--- src/rtl/fifo_wr_arbiter.sv ---
// Round-robin, burst-locking arbiter that shares one FIFO write port among NREQ producers.
// A grant is held until the grantee's last beat is accepted or MAX_BURST beats have been written.
module fifo_wr_arbiter #(
  parameter int unsigned NREQ      = 4,
  parameter int unsigned DSIZE     = 32,
  parameter int unsigned MAX_BURST = 16,
  localparam int unsigned GW       = (NREQ > 1) ? $clog2(NREQ) : 1
) (
  input  logic                  clk,
  input  logic                  rst,
  input  logic [NREQ*DSIZE-1:0] req_data,
  input  logic [NREQ-1:0]       req_valid,
  input  logic [NREQ-1:0]       req_last,
  output logic [NREQ-1:0]       req_ready,
  output logic [DSIZE-1:0]      fifo_wr_data,
  output logic                  fifo_wr_valid,
  input  logic                  fifo_wr_ready,
  output logic                  busy,
  output logic [GW-1:0]         grant_id
);

  typedef enum logic {StIdle, StBusy} state_e;

  state_e        state_q, state_d;
  logic [GW-1:0] grant_q, grant_d;
  logic [GW-1:0] last_q, last_d;
  logic [7:0]    cnt_q, cnt_d;

  logic [GW-1:0] pick;
  logic          found;
  logic [GW:0]   scan;
  logic          accept;
  logic          release_burst;

  // Scan last_grant+1, last_grant+2, ... modulo NREQ; the first valid requester wins.
  always_comb begin
    pick  = last_q;
    found = 1'b0;
    scan  = '0;
    for (int unsigned k = 1; k <= NREQ; k++) begin
      scan = {1'b0, last_q} + (GW+1)'(k);
      if (scan >= (GW+1)'(NREQ)) begin
        scan = scan - (GW+1)'(NREQ);
      end
      if (!found && req_valid[scan[GW-1:0]]) begin
        found = 1'b1;
        pick  = scan[GW-1:0];
      end
    end
  end

  always_comb begin
    fifo_wr_data = req_data[DSIZE-1:0];
    for (int unsigned i = 0; i < NREQ; i++) begin
      if (grant_q == GW'(i)) begin
        fifo_wr_data = req_data[i*DSIZE +: DSIZE];
      end
    end
  end

  assign busy     = (state_q == StBusy);
  assign grant_id = grant_q;

  // Handshake is suppressed during reset so an aborted burst accepts no further beat.
  assign fifo_wr_valid = busy && !rst && req_valid[grant_q];

  always_comb begin
    req_ready = '0;
    if (busy && !rst) begin
      req_ready[grant_q] = fifo_wr_ready;
    end
  end

  assign accept        = fifo_wr_valid && fifo_wr_ready;
  assign release_burst = accept && (req_last[grant_q] || (cnt_q == 8'(MAX_BURST - 1)));

  always_comb begin
    state_d = state_q;
    grant_d = grant_q;
    last_d  = last_q;
    cnt_d   = cnt_q;
    unique case (state_q)
      StIdle: begin
        if (found) begin
          grant_d = pick;
          cnt_d   = '0;
          state_d = StBusy;
        end
      end
      StBusy: begin
        if (release_burst) begin
          last_d  = grant_q;
          cnt_d   = '0;
          state_d = StIdle;
        end else if (accept) begin
          cnt_d = cnt_q + 8'd1;
        end
      end
      default: state_d = StIdle;
    endcase
  end

  always_ff @(posedge clk) begin
    if (rst) begin
      state_q <= StIdle;
      grant_q <= '0;
      last_q  <= GW'(NREQ - 1);
      cnt_q   <= '0;
    end else begin
      state_q <= state_d;
      grant_q <= grant_d;
      last_q  <= last_d;
      cnt_q   <= cnt_d;
    end
  end

endmodule

--- config.mk ---
export PLATFORM = asap7
export DESIGN_NAME = fifo_wr_arbiter
export DESIGN_NICKNAME = d
export VERILOG_FILES = /design/src/rtl/fifo_wr_arbiter.sv
export SDC_FILE = /design/constraint.sdc
export NUM_CORES = 1
export LEC_CHECK = 0
export ABC_AREA = 0
export ABC_CLOCK_PERIOD_IN_PS = 256
export BUFFER_PORTS_ARGS = -buffer_cell BUFx2_ASAP7_75t_R
export CELL_PAD_IN_SITES_DETAIL_PLACEMENT = 1
export CELL_PAD_IN_SITES_GLOBAL_PLACEMENT = 1
export CORE_ASPECT_RATIO = 1.1
export CORE_MARGIN = 1
export CORE_UTILIZATION = 30
export CORNER = BC
export DETAILED_ROUTE_END_ITERATION = 6
export MAX_ROUTING_LAYER = M5
export PLACE_DENSITY = 0.79
export RECOVER_POWER = 50
export REMOVE_ABC_BUFFERS = 1
export SLEW_MARGIN = 20
export SYNTH_ARGS = -nofsm -noshare
export SYNTH_HDL_FRONTEND = slang
export SYNTH_SLANG_ARGS = --single-unit
--- constraint.sdc ---
# times in ps, capacitances in fF
create_clock -name clk -period 256 [get_ports clk]
set_input_delay 12.8 -clock clk [delete_from_list [all_inputs] [get_ports clk]]
set_output_delay 12.8 -clock clk [all_outputs]
set_load 10 [all_outputs]
--- asap7_excerpts/config.mk ---
# Excerpt of asap7/config.mk
# The design's config.mk overrides what is set with ?=.
export DONT_USE_CELLS          = *x1p*_ASAP7* *xp*_ASAP7*
export DONT_USE_CELLS          += SDF* ICG*
export IO_PLACER_H             ?= M4
export IO_PLACER_V             ?= M5
export PLACE_DENSITY ?= 0.60
export MIN_ROUTING_LAYER       ?= M2
export MIN_CLK_ROUTING_LAYER   ?= M4
export MAX_ROUTING_LAYER       ?= M7
--- asap7_excerpts/tech.lef ---
# Excerpt of asap7/lef/asap7_tech_1x_201209.lef
LAYER M2
  TYPE ROUTING ;
  DIRECTION HORIZONTAL ;
  WIDTH 0.018 ;
  PITCH 0.045 0.036 ;
END M2
LAYER M3
  TYPE ROUTING ;
  DIRECTION VERTICAL ;
  PITCH 0.036 ;
  WIDTH 0.018 ;
END M3
LAYER M4
  TYPE ROUTING ;
  DIRECTION HORIZONTAL ;
  PITCH 0.048 ;
  WIDTH 0.024 ;
END M4
LAYER M5
  TYPE ROUTING ;
  DIRECTION VERTICAL ;
  PITCH 0.048 ;
  WIDTH 0.024 ;
END M5
LAYER M6
  TYPE ROUTING ;
  DIRECTION HORIZONTAL ;
  PITCH 0.064 ;
  WIDTH 0.032 ;
END M6
LAYER M7
  TYPE ROUTING ;
  DIRECTION VERTICAL ;
  PITCH 0.064 ;
  WIDTH 0.032 ;
  TYPE ROUTING ;
  DIRECTION VERTICAL ;
END M7
# Excerpt of asap7/lef/asap7sc7p5t_28_R_1x_220121a.lef
SITE asap7sc7p5t
  CLASS CORE ;
  SIZE 0.054 BY 0.270 ;
END asap7sc7p5t
--- asap7_excerpts/setRC.tcl ---
# Excerpt of asap7/setRC.tcl
# Resistance in kohm and capacitance in fF, per um of wire. Final timing uses extracted values instead.
set_layer_rc -layer M2 -resistance 4.62311E-02 -capacitance 1.84542E-01
set_layer_rc -layer M3 -resistance 3.63251E-02 -capacitance 1.53955E-01
set_layer_rc -layer M4 -resistance 2.03083E-02 -capacitance 1.89434E-01
set_layer_rc -layer M5 -resistance 1.93005E-02 -capacitance 1.71593E-01
set_layer_rc -layer M6 -resistance 1.18619E-02 -capacitance 1.76146E-01
set_layer_rc -layer M7 -resistance 1.25311E-02 -capacitance 1.47030E-01
set_wire_rc -signal -resistance 3.23151E-02 -capacitance 1.73323E-01
set_wire_rc -clock -resistance 5.13971E-02 -capacitance 1.44549E-01
--- asap7_excerpts/cells.lib ---
/* Parts of the Liberty data used for synthesis and timing (excerpt, values as in the source).
   Cells: for some kinds of gate, the type with the most total area after synthesis of run 1. Some
   cells of the worst setup path after synthesis of run 1 are included. Some of that path's arcs
   have their delay table, in full. The other tables are samples, cut to their first index points.
   Units and nominal conditions, the same in each file, are given once. Everything else is left out.
   */
/* asap7/lib/NLDM/asap7sc7p5t_AO_RVT_FF_nldm_211120.lib.gz */
library (asap7sc7p5t_AO_RVT_FF_nldm_211120) {
  delay_model : table_lookup;
  capacitive_load_unit (1,ff);
  leakage_power_unit : "1pW";
  time_unit : "1ps";
  voltage_unit : "1V";
  nom_temperature : 0;
  nom_voltage : 0.77;
  operating_conditions (PVT_0P77V_0C) {
    process : 1;
    temperature : 0;
    voltage : 0.77;
  }
  power_lut_template (power_template_7x7_x1) {
    variable_1 : input_transition_time;
    variable_2 : total_output_net_capacitance;
  }
  cell (AO21x1_ASAP7_75t_R) {
    area : 0.08748;
    leakage_power () {
      value : 82.0151;
    }
    pin (Y) {
      direction : output;
      function : "(A1 * A2) + (B)";
      internal_power () {
        related_pin : "B";
        when : "(!A1 * !A2)";
        rise_power (power_template_7x7_x1) {
          index_1 ("5, 10, 20");
          index_2 ("0.72, 1.44, 2.88");
          values ( \
            "0.124563, 0.130423, 0.135505", \
            "0.118582, 0.123404, 0.128664", \
            "0.11508, 0.119451, 0.125006" \
          );
        }
      }
    }
    pin (A1) {
      direction : input;
      capacitance : 0.620008;
      rise_capacitance : 0.620008;
      fall_capacitance : 0.611597;
    }
    pin (A2) {
      direction : input;
      capacitance : 0.634173;
      rise_capacitance : 0.634173;
      fall_capacitance : 0.634001;
    }
    pin (B) {
      direction : input;
      capacitance : 0.634463;
      rise_capacitance : 0.626818;
      fall_capacitance : 0.634463;
    }
  }
}
/* asap7/lib/NLDM/asap7sc7p5t_OA_RVT_FF_nldm_211120.lib.gz */
library (asap7sc7p5t_OA_RVT_FF_nldm_211120) {
  lu_table_template (delay_template_7x7_x1) {
    variable_1 : input_net_transition;
    variable_2 : total_output_net_capacitance;
  }
  cell (OA21x2_ASAP7_75t_R) {
    area : 0.10206;
    leakage_power () {
      value : 118.393;
    }
    pin (Y) {
      direction : output;
      function : "(A1 * B) + (A2 * B)";
    }
    pin (A1) {
      direction : input;
      capacitance : 0.618357;
      rise_capacitance : 0.61012;
      fall_capacitance : 0.618357;
    }
    pin (A2) {
      direction : input;
      capacitance : 0.64849;
      rise_capacitance : 0.64849;
      fall_capacitance : 0.648421;
    }
    pin (B) {
      direction : input;
      capacitance : 0.636321;
      rise_capacitance : 0.636321;
      fall_capacitance : 0.629252;
    }
  }
  cell (OA31x2_ASAP7_75t_R) {
    area : 0.2187;
    pin (Y) {
      direction : output;
      function : "(A1 * B1) + (A2 * B1) + (A3 * B1)";
      timing () {
        related_pin : "A1";
        timing_sense : positive_unate;
        timing_type : combinational;
        cell_fall (delay_template_7x7_x1) {
          index_1 ("5, 10, 20, 40, 80, 160, 320");
          index_2 ("1.44, 2.88, 5.76, 11.52, 23.04, 46.08, 92.16");
          values ( \
            "17.2466, 19.7762, 23.9598, 31.2385, 44.8923, 71.6939, 125.142", \
            "18.1706, 20.693, 24.8834, 32.1738, 45.8317, 72.6422, 126.089", \
            "19.7821, 22.313, 26.4907, 33.7924, 47.4501, 74.2303, 127.674", \
            "22.1453, 24.7553, 28.9957, 36.3615, 50.0199, 76.812, 130.25", \
            "25.3712, 28.1527, 32.5925, 40.1396, 53.9649, 80.9261, 134.337", \
            "29.7904, 32.7458, 37.4639, 45.2702, 59.2165, 86.0547, 139.771", \
            "34.8636, 38.2161, 43.4114, 51.69, 66.1028, 93.2623, 146.582" \
          );
        }
      }
    }
    pin (A1) {
      direction : input;
      capacitance : 0.976859;
      rise_capacitance : 0.958731;
      fall_capacitance : 0.976859;
    }
    pin (A2) {
      direction : input;
      capacitance : 0.981166;
      rise_capacitance : 0.965254;
      fall_capacitance : 0.981166;
    }
    pin (A3) {
      direction : input;
      capacitance : 1.15869;
      rise_capacitance : 1.15869;
      fall_capacitance : 1.1571;
    }
    pin (B1) {
      direction : input;
      capacitance : 0.556164;
      rise_capacitance : 0.556164;
      fall_capacitance : 0.54864;
    }
  }
}
/* asap7/lib/NLDM/asap7sc7p5t_SIMPLE_RVT_FF_nldm_211120.lib.gz */
library (asap7sc7p5t_SIMPLE_RVT_FF_nldm_250407) {
  power_lut_template (power_template_7x7) {
    variable_1 : input_transition_time;
    variable_2 : total_output_net_capacitance;
  }
  cell (AND2x2_ASAP7_75t_R) {
    area : 0.08748;
    cell_leakage_power : 91.3895;
    leakage_power () {
      value : 91.3895;
    }
    pin (Y) {
      direction : output;
      function : "(A * B)";
      internal_power () {
        related_pin : "B";
        rise_power (power_template_7x7) {
          index_1 ("5, 10, 20");
          index_2 ("1.44, 2.88, 5.76");
          values ( \
            "0.577474, 0.596758, 0.615319", \
            "0.568742, 0.585598, 0.606037", \
            "0.557753, 0.568179, 0.590072" \
          );
        }
      }
    }
    pin (A) {
      direction : input;
      capacitance : 0.565527;
      rise_capacitance : 0.565527;
      fall_capacitance : 0.554236;
    }
    pin (B) {
      direction : input;
      capacitance : 0.577011;
      rise_capacitance : 0.576139;
      fall_capacitance : 0.577011;
    }
  }
}
/* asap7/lib/NLDM/asap7sc7p5t_SEQ_RVT_FF_nldm_220123.lib */
library (asap7sc7p5t_SEQ_RVT_FF_nldm_220123) {
  lu_table_template (delay_template_7x7) {
    variable_1 : input_net_transition;
    variable_2 : total_output_net_capacitance;
  }
  cell (DFFHQNx1_ASAP7_75t_R) {
    area : 0.2916;
    pin (QN) {
      direction : output;
      function : "IQN";
      timing () {
        related_pin : "CLK";
        timing_sense : non_unate;
        timing_type : rising_edge;
        cell_fall (delay_template_7x7) {
          index_1 ("5, 10, 20, 40, 80, 160, 320");
          index_2 ("0.72, 1.44, 2.88, 5.76, 11.52, 23.04, 46.08");
          values ( \
            "32.221, 35.789, 41.5655, 50.4255, 65.2031, 92.4605, 145.878", \
            "33.746, 37.3171, 43.095, 51.954, 66.7169, 93.9906, 147.409", \
            "36.461, 40.0331, 45.8049, 54.6668, 69.46, 96.7046, 150.123", \
            "40.3932, 43.9543, 49.7248, 58.5865, 73.3693, 100.627, 154.045", \
            "45.564, 49.1282, 54.8955, 63.7651, 78.5317, 105.809, 159.231", \
            "52.3004, 55.8437, 61.6145, 70.4879, 85.2735, 112.537, 165.966", \
            "60.604, 64.1543, 69.9242, 78.7897, 93.5819, 120.861, 174.31" \
          );
        }
      }
    }
    pin (CLK) {
      direction : input;
      capacitance : 0.52201;
      rise_capacitance : 0.517449;
      fall_capacitance : 0.52201;
    }
    pin (D) {
      direction : input;
      capacitance : 0.62135;
      rise_capacitance : 0.62135;
      fall_capacitance : 0.619256;
    }
    ff (IQN,IQNN) {
      clocked_on : "CLK";
      next_state : "!D";
    }
  }
}
Yosys cells after proc, flatten, opt, wreduce, memory -nomap -nowiden
Cells that the tools add are included.
Storage, ports and cells
  flip-flop bits (word level): 13
  input port bits: 139
  output and inout bits: 40
  word-level logic and storage cells: 84
Operators by class
  add/sub/neg operators: 9
  magnitude comparators: 10
  equal/unequal tests: 6
  mux-type cells: 37
  bitwise logic cells: 2
  reduce and logical (&&, ||, !) cells: 16
Operators with widths (count)
  two-way mux 32 bit: 3
  two-way mux 8 bit: 3
  two-way mux 2 bit: 8
  one-hot mux 8 bit (2 select lines): 1
  < comparator 2 x 3 -> 1 bit, second input constant: 5
  two-way mux 1 bit: 13
  binary-select mux 1 bit (select 2 bit): 6
  greater-or-equal comparator 3 bit, second input constant: 4
  adder 8 x 1 -> 8 bit, second input constant: 1
  equality test 8 x 4 -> 1 bit, second input constant: 1
  logical AND 1 bit: 8
  subtractor 2 x 1 -> 2 bit, second input constant: 4
  adder 2 x 2 -> 3 bit, second input constant: 2
  AND reduction 2 bit: 3
  AND 4 bit: 1
  equality test 2 bit, second input constant: 2
  zero test 1 bit: 4
  two-way mux 4 bit: 1
  adder 2 x 1 -> 3 bit, second input constant: 1
  adder 2 x 3 -> 3 bit, second input constant: 1
  != test 3 x 1 -> 1 bit, second input constant: 1
  demux 1 bit (select 2 bit): 1
  equality test 2 x 1 -> 1 bit, second input constant: 1
  greater-or-equal comparator 2 x 1 -> 1 bit, second input constant: 1
  4 further kinds: 4

Longest topological paths before layout
Gate-level depths: netlist of run 1.
  depth in word-level cells: 17
  depth in mapped cells: 8
  mapped depth without buffers: 5

Worst setup path before layout of run 1
OpenSTA, ideal clock, no wires.
  path kind: register to register
  start point: reg cnt_q[0]
  end point: reg cnt_q[4]
  setup time: 10.1 ps
  data arrival time: 186.6 ps
  data required time: 245.9 ps
  path slack: 59.3 ps
  stages on the path, launching flop included: 6
  buffers on the path: 0
  path through: DFFHQNx1 OR4x2 OR3x1 OA211x2 OA31x2 OA211x2
On the way
  word-level cells in the longest chain between the ends: 5
RTL lines
  start: declaration: line 27  | logic [7:0] cnt_q, cnt_d;
  start signal: assignment: line 113  | cnt_q <= cnt_d;
  parallel branches: the longest is 5 deep, another holds adder 8 x 1 -> 8 bit
Several ways; the timed one is not identified. The select of a mux whose other input is x is not followed.
A chain may end at the register's enable or synchronous reset.

Final worst setup path of run 1
  start point: reg grant_q[0], in the netlist grant_id[0]
  end point: out fifo_wr_data[26]
On the way
  word-level cells in the longest chain between the ends: 4
RTL lines
  start: declaration: line 25  | logic [GW-1:0] grant_q, grant_d;
  start signal: assignment: line 111  | grant_q <= grant_d;
  equality test 2 x 1 -> 1 bit: line 55  | if (grant_q == GW'(i)) begin
  two-way mux 32 bit (2 in series): line 55
  two-way mux 32 bit (*): line 55
  end: declaration: line 15  | output logic [DSIZE-1:0] fifo_wr_data,
Every way passes the cells marked *; elsewhere a longest branch is shown, timed or not.

Use of the excerpt's cells after synthesis of run 1
Cells by type
  AND2x2: count 69, area 6.036 µm²
  AO21x1: count 68, area 5.949 µm²
  OA21x2: count 38, area 3.878 µm²
  DFFHQNx1: count 13, area 3.791 µm²
  OA31x2: count 4, area 0.875 µm²
  other types (23): count 140, area 12.699 µm²
  all cells: count 332, area 33.228 µm²

Worst setup path after synthesis of run 1, arc by arc
OpenSTA, ideal clock, no wires.
Launch
  path kind: register to register
  clock arrival at the launching flip-flop: 0.0 ps
Arcs
  DFFHQNx1: arc CLK to QN, edge in and out rise to fall, slew at the input 0.0 ps, fanout 6, load capacitance 3.86 fF, cell delay 43.0 ps
  OR4x2: arc D to Y, edge in and out fall to fall, slew at the input 29.3 ps, fanout 6, load capacitance 4.26 fF, cell delay 40.9 ps
  OR3x1: arc A to Y, edge in and out fall to fall, slew at the input 19.6 ps, fanout 2, load capacitance 1.06 fF, cell delay 23.2 ps
  OA211x2: arc B to Y, edge in and out fall to fall, slew at the input 10.3 ps, fanout 5, load capacitance 3.27 fF, cell delay 30.8 ps
  OA31x2: arc A1 to Y, edge in and out fall to fall, slew at the input 17.0 ps, fanout 5, load capacitance 2.40 fF, cell delay 21.0 ps
  OA211x2: arc C to Y, edge in and out fall to fall, slew at the input 12.3 ps, fanout 1, load capacitance 0.62 fF, cell delay 27.7 ps
At the end point
  data arrival time: 186.6 ps
  data required time: 245.9 ps
  path slack: 59.3 ps

==> results of run 1 <==
Yosys cell counts (all sizes together):
| cell type | n | share of area |
|---|---|---|
| NOR3 | 1 | 0.0048 |
| OA211 | 11 | 0.039 |
| AO21 | 68 | 0.18 |
| AO32 | 1 | 0.0035 |
| BUF | 29 | 0.070 |
| INV | 14 | 0.019 |
| OR2 | 35 | 0.093 |
| AND4 | 5 | 0.016 |
| AND5 | 1 | 0.0035 |
| OA21 | 38 | 0.12 |
| DFFHQN | 13 | 0.11 |
| NOR2 | 6 | 0.016 |
| OA31 | 4 | 0.026 |
| AND2 | 69 | 0.18 |
| OAI22 | 1 | 0.0044 |
| OR4 | 4 | 0.013 |
| AO221 | 4 | 0.018 |
| AND3 | 5 | 0.013 |
| NAND2 | 8 | 0.021 |
| OAI21 | 7 | 0.025 |
| OR3 | 8 | 0.024 |
cells by family after synthesis:
| family | count (synthesis) | share of synthesized area |
|---|---|---|
| simple gates | 142 | 0.386 |
| buf+inv | 43 | 0.0895 |
| flops | 13 | 0.114 |
| compound gates | 134 | 0.411 |
power by group through the flow:
stage | combinational, mW | clock (mW) | sequential [mW]
3_5_place_dp | 0.465 | 0 | 0.0876
3_3_place_gp | 0.461 | 0 | 0.0874
5_1_grt | 0.478 | 0.0626 | 0.0855
2_1_floorplan | 0.339 | 0 | 0.100
4_1_cts | 0.466 | 0.0591 | 0.0855
6_report | 0.462 | 0.0594 | 0.0852
state kept, by name (all words and copies together) (netlist names):
| register | flops |
|---|---|
| last_q | 2 |
| grant_id | 2 |
| cnt_q | 8 |
| busy | 1 |
repair_timing:
action | in CTS | in global routing
hold buffers | 1 | 0
resized for setup | 3 | 2
hold endpoints to repair | 2 | 0
endpoints found under the setup margin | 27 | 22
routing by layer:
metal,global-route usage,vias up,wire length [microns]
M7,-,-,0
M5,0.0482,0,112
M6,-,0,0
M1,-,1473,-
M3,0.165,259,482
M4,0.0528,102,149
M2,0.154,1794,376
critical path: stages, from the launching register on:
cell      delay, ps
DFFHQNx2         57
BUFx6f           24
AND2x2           35
AO21x1           15
OR2x2            16
OA21x2           12
BUFx2            25
final cells by class:
type / count / area [sq um] / area share
clock buffers: 4 / 0.379 / 0.00798
inverters: 14 / 0.642 / 0.0135
multi-input cells: 276 / 26.5 / 0.557
flip-flops and latches: 13 / 3.81 / 0.0801
well taps: 80 / 2.33 / 0.0491
repair buffers: 188 / 13.9 / 0.292
worst paths after layout:
kind | from | slack (ps) | endpoint | depth (start not counted)
setup / recovery | grant_id[0]$_SDFFE_PP0P_ | -13 | fifo_wr_data[26] | 6
hold / removal | rst | 8 | last_q[0]$_SDFFE_PP1P_ | 3
setup reg to reg | grant_id[1]$_SDFFE_PP0P_ | 39 | cnt_q[4]$_SDFFE_PP0P_ | 5
hold reg to reg | cnt_q[7]$_SDFFE_PP0P_ | 50 | cnt_q[7]$_SDFFE_PP0P_ | 2
==> impl_results.md, run 1 <==
* Sw Ratio at 0.475
* I/O pin count at 179
* Full die area at 157 sq um
* Setup CP Type: flop to primary output
* Post-synthesis sequential area ratio at 0.114
* Worst-margin pin slew at 110 ps
* Num CTS Buffers at 3
* Num Clock Sinks at 13
* GPL Wtd Cong at 0.662
* H-Tree Depth at 1
* Finished Layout Cells at 575
* Cell Int Power at 319 uW
* Clock network power share at 0.098
* Leak at 32.7 nW
* Cells after synthesis at 332
* Diode count at 0
* Clock latency on the worst-skew pair at 37 ps
* Fmax at 3720 MHz
* Mapped Area at 33.2 sq um
* Vias per inst at 6.31
* First-pass GRT wire length at 1740 microns
* CTS tree: built
* Setup WS pre-CTS at 28.1 ps
* Chip width at 12.0 microns
* Final Hold Fails at 0
* Routed WL at 1120 microns
* GRT overflow at 0
* YS warnings at 1
* Slew Limit Headroom at 0.656
* Max-slew violation count at 0
* Most common cell after layout, fill and taps aside: BUFx2
* Dpl hpwl at 954 microns
* TNS Setup at -170 ps
* Status: finished, violations left
* Placed instance area at 47.1 sq um
* Routed len/inst at 1.95 microns
* Crit path required time at 243 ps
* Tightest Hold Check Type: input port to flop
* Core Region at 108 sq um
* Seq pwr share at 0.140
* Final Setup Violations at 20
* #FFs+latches synth at 13
* Layout Skew at 1.76 ps
* Hold Slack at 7.85 ps
* PwrDens at 12800 nW/um^2
* Type of origin of the critical path: flop
* Final Cell Area at 47.5 sq um
* Clk slew on worst S/H paths at 14 ps
* Row count at 40
* Largest net degree at the start of global routing at 55
* Final Net Count at 635
* Total Routing Usage GR at 0.111
* Critical path data arrival time at 256 ps
* Tot Pwr at 607 uW
* Post-CTS Setup Bufs at 0
* Post-layout util at 0.440
* Drc violations at 0
* DRT Pass-1 Iters at 2
* Max Cap Viol at 0
* Switching power at 288 uW
* RSZ-0062 raised after global routing: false
* ANT nets after route at 0
* Root buf cell: BUFx4
* Worst-path maximum fanout at 54
* Vias at 3628
* Final Cycle Share at 1.05
* # fillers at 863
* Failing checks: setup timing
* Placed Instances at 570
* Max VDD drop at 4.93 mV
* Gate power share at 0.762
* IO buf count at 178
* Die height at 13.0 microns
* Synth unique cells at 28
* Syn avg cell area at 0.100 sq um
* Share of cells above drive strength 1 at 0.719
* Area growth, synth to finish at 43.0%
* Most frequent cells in the layout: 184 x BUFx2, 69 x AND2x2, 68 x AO21x1
* Minimum clock period at 269 ps
* Number of global-route vias before repair at 3768
* Final WS setup at -12.9 ps
* Initial core utilization at 0.308
* Clock Path Buffers at 2
* 1st-iter DRT viols at 48
* Nature of the critical path endpoint: primary output
No activity file was read; power rests on OpenSTA's default activity.
==> inputs of run 2 (changes only) <==
--- a/config.mk
+++ b/config.mk
@@ -18,7 +18,6 @@
 export MAX_ROUTING_LAYER = M5
 export PLACE_DENSITY = 0.79
 export RECOVER_POWER = 50
-export REMOVE_ABC_BUFFERS = 1
 export SLEW_MARGIN = 20
 export SYNTH_ARGS = -nofsm -noshare
 export SYNTH_HDL_FRONTEND = slang
==> run 2 against run 1 <==
Against the previous run: the flow now finishes without violations; first-iteration DRC count is 140% higher; final cell count is the same; worst setup slack gained 24 ps; sequential share of layout area about the same; final area barely moved; worst hold slack worse by 0.26 ps; die area is the same; via count decreased by 1.3%; critical path type unchanged; critical endpoint is now fifo_wr_data[18]; largest cell class unchanged; highest routed layer unchanged.
==> impl_results.md, run 2 (synthesis results as in run 1) <==
* Leak at 32.6 nW
* Top reg by flops: cnt_q
* Tightest Hold Check Type: input port to flop
* Fmax at 4090 MHz
* Max VDD drop at 3.94 mV
* Seq pwr share at 0.138
* Crit path required time at 243 ps
* Worst-path maximum fanout at 24
* Final WS setup at 11.5 ps
* Gate power share at 0.764
* Max reg flops at 8
* Slew Limit Headroom at 0.763
* Nature of the critical path endpoint: primary output
* Type of origin of the critical path: flop
* Vias per inst at 6.23
* GPL Wtd Cong at 0.653
* RSZ-0062 raised after global routing: false
* Num Clock Sinks at 13
* Minimum clock period at 244 ps
* WP depth at 7
* Most frequent cells in the layout: 185 x BUFx2, 69 x AND2x2, 68 x AO21x1
* Layout Skew at 1.42 ps
* TNS Setup at 0 ps
* Root buf cell: BUFx4
* H-Tree Depth at 1
* Slowest CP cell: DFFHQNx2
* Clock latency on the worst-skew pair at 37 ps
* Setup WS pre-CTS at 30.4 ps
* Total Routing Usage GR at 0.113
* Slowest stage delay, CP at 45 ps
* Number of global-route vias before repair at 3836
* Max-slew violation count at 0
* Top cell family by delay on the critical path: buffers and inverters
* Reg2reg start: grant_id[1]$_SDFFE_PP0P_
* Worst-margin pin slew at 75.8 ps
* First-pass GRT wire length at 1760 microns
* Status: finished clean
* Area growth, synth to finish at 42.9%
* Buf+Inv Stages, Crit Path at 3
* Critical path data arrival time at 232 ps
* Synth Net Count at 471
* Initial core utilization at 0.308
* Hold Slack at 7.59 ps
* Num CTS Buffers at 3
* Routed WL at 1160 microns
* Final Net Count at 635
* Final Setup Violations at 0
* R2r setup slk at 40 ps
* Crit-path cells: BUFx6f, BUFx3, AND2x2, AO21x1, OR2x2, OA21x2, BUFx2
* Clk slew on worst S/H paths at 13 ps
* Final Cycle Share at 0.955
* Switching power at 288 uW
* ANT nets after route at 0
* Clock Path Buffers at 2
* Row count at 40
* 1st-iter DRT viols at 115
* Clock network power share at 0.098
* Diode count at 0
* Worst Hold Depth at 3
* Reg2reg path depth at 5
* Full die area at 157 sq um
* Vias at 3580
* Max Cap Viol at 0
* Drc violations at 0
* Most common cell after layout, fill and taps aside: BUFx2
* Final Cell Area at 47.5 sq um
* Chip width at 12.0 microns
* Share of cells above drive strength 1 at 0.717
* Setup CP Type: flop to primary output
* GRT overflow at 0
* Placed instance area at 47.0 sq um
* Largest net degree at the start of global routing at 54
* CTS tree: built
* IO buf count at 178
* Cell Int Power at 318 uW
* Sw Ratio at 0.476
* HP Start: rst
* Final Hold Fails at 0
* Dpl hpwl at 1010 microns
* Tot Pwr at 606 uW
* PwrDens at 12800 nW/um^2
* Core Region at 108 sq um
* I/O pin count at 179
* DRT Pass-1 Iters at 4
* Start point of the critical path: grant_id[0]$_SDFFE_PP0P_
* Routed len/inst at 2.02 microns
* Die height at 13.0 microns
run 2: cell count changes in the layout (fill, tap and decap cells not counted):
cell | before | now
OR4x1 | 2 | 3
OR4x2 | 2 | 1
INVx3 | 1 | 0
INVx2 | 0 | 1
BUFx3 | 3 | 2
BUFx2 | 184 | 185
run 2: layout make-up:
class	count	area, sq um
clock buffer	4	0.379
inverter	14	0.627
fill	846	60.4
multi-input combinational	276	26.4
timing repair buffer	188	13.9
sequential	13	3.81
tap	80	2.33
run 2: power groups by stage:
stage	combinational [mW]	clock, mW	sequential (mW)
after floorplan	0.366	0	0.0850
after global placement	0.461	0	0.0876
after detailed placement	0.464	0	0.0878
after CTS	0.467	0.0599	0.0839
after global routing	0.479	0.0627	0.0836
final	0.463	0.0595	0.0835
run 2: path summary, 6_finish.rpt:
kind | to
worst max register to register | cnt_q[6]$_SDFFE_PP0P_
worst min-delay path | last_q[0]$_SDFFE_PP1P_
worst min register to register | cnt_q[7]$_SDFFE_PP0P_
worst max-delay path | fifo_wr_data[18]
run 2: repair_timing:
action | in CTS | in global routing
endpoints found under the hold margin | 2 | 0
setup endpoints to repair | 26 | 0
gates resized for setup | 1 | 0
hold buffers | 1 | 0
setup buffers | 1 | 0
run 2: stage by stage:
stage | utilization | instances
floorplan | - | 332
global placement | 0.436 | 569
detailed placement | 0.436 | 569
CTS | 0.441 | 575
global route | 0.440 | 575
finish | 0.440 | 575
run 2: worst reg2reg max path, stage by stage (launching register included):
cell      delay (ps)
DFFHQNx1          42
INVx1             29
OA211x2           50
OA31x2            36
OA31x2            28
OA211x2           29
run 2: routing by layer:
metal,track usage,routed length [microns]
M7,-,0
M6,-,0
M5,0.0314,85
M4,0.0928,231
M3,0.169,492
M2,0.137,353
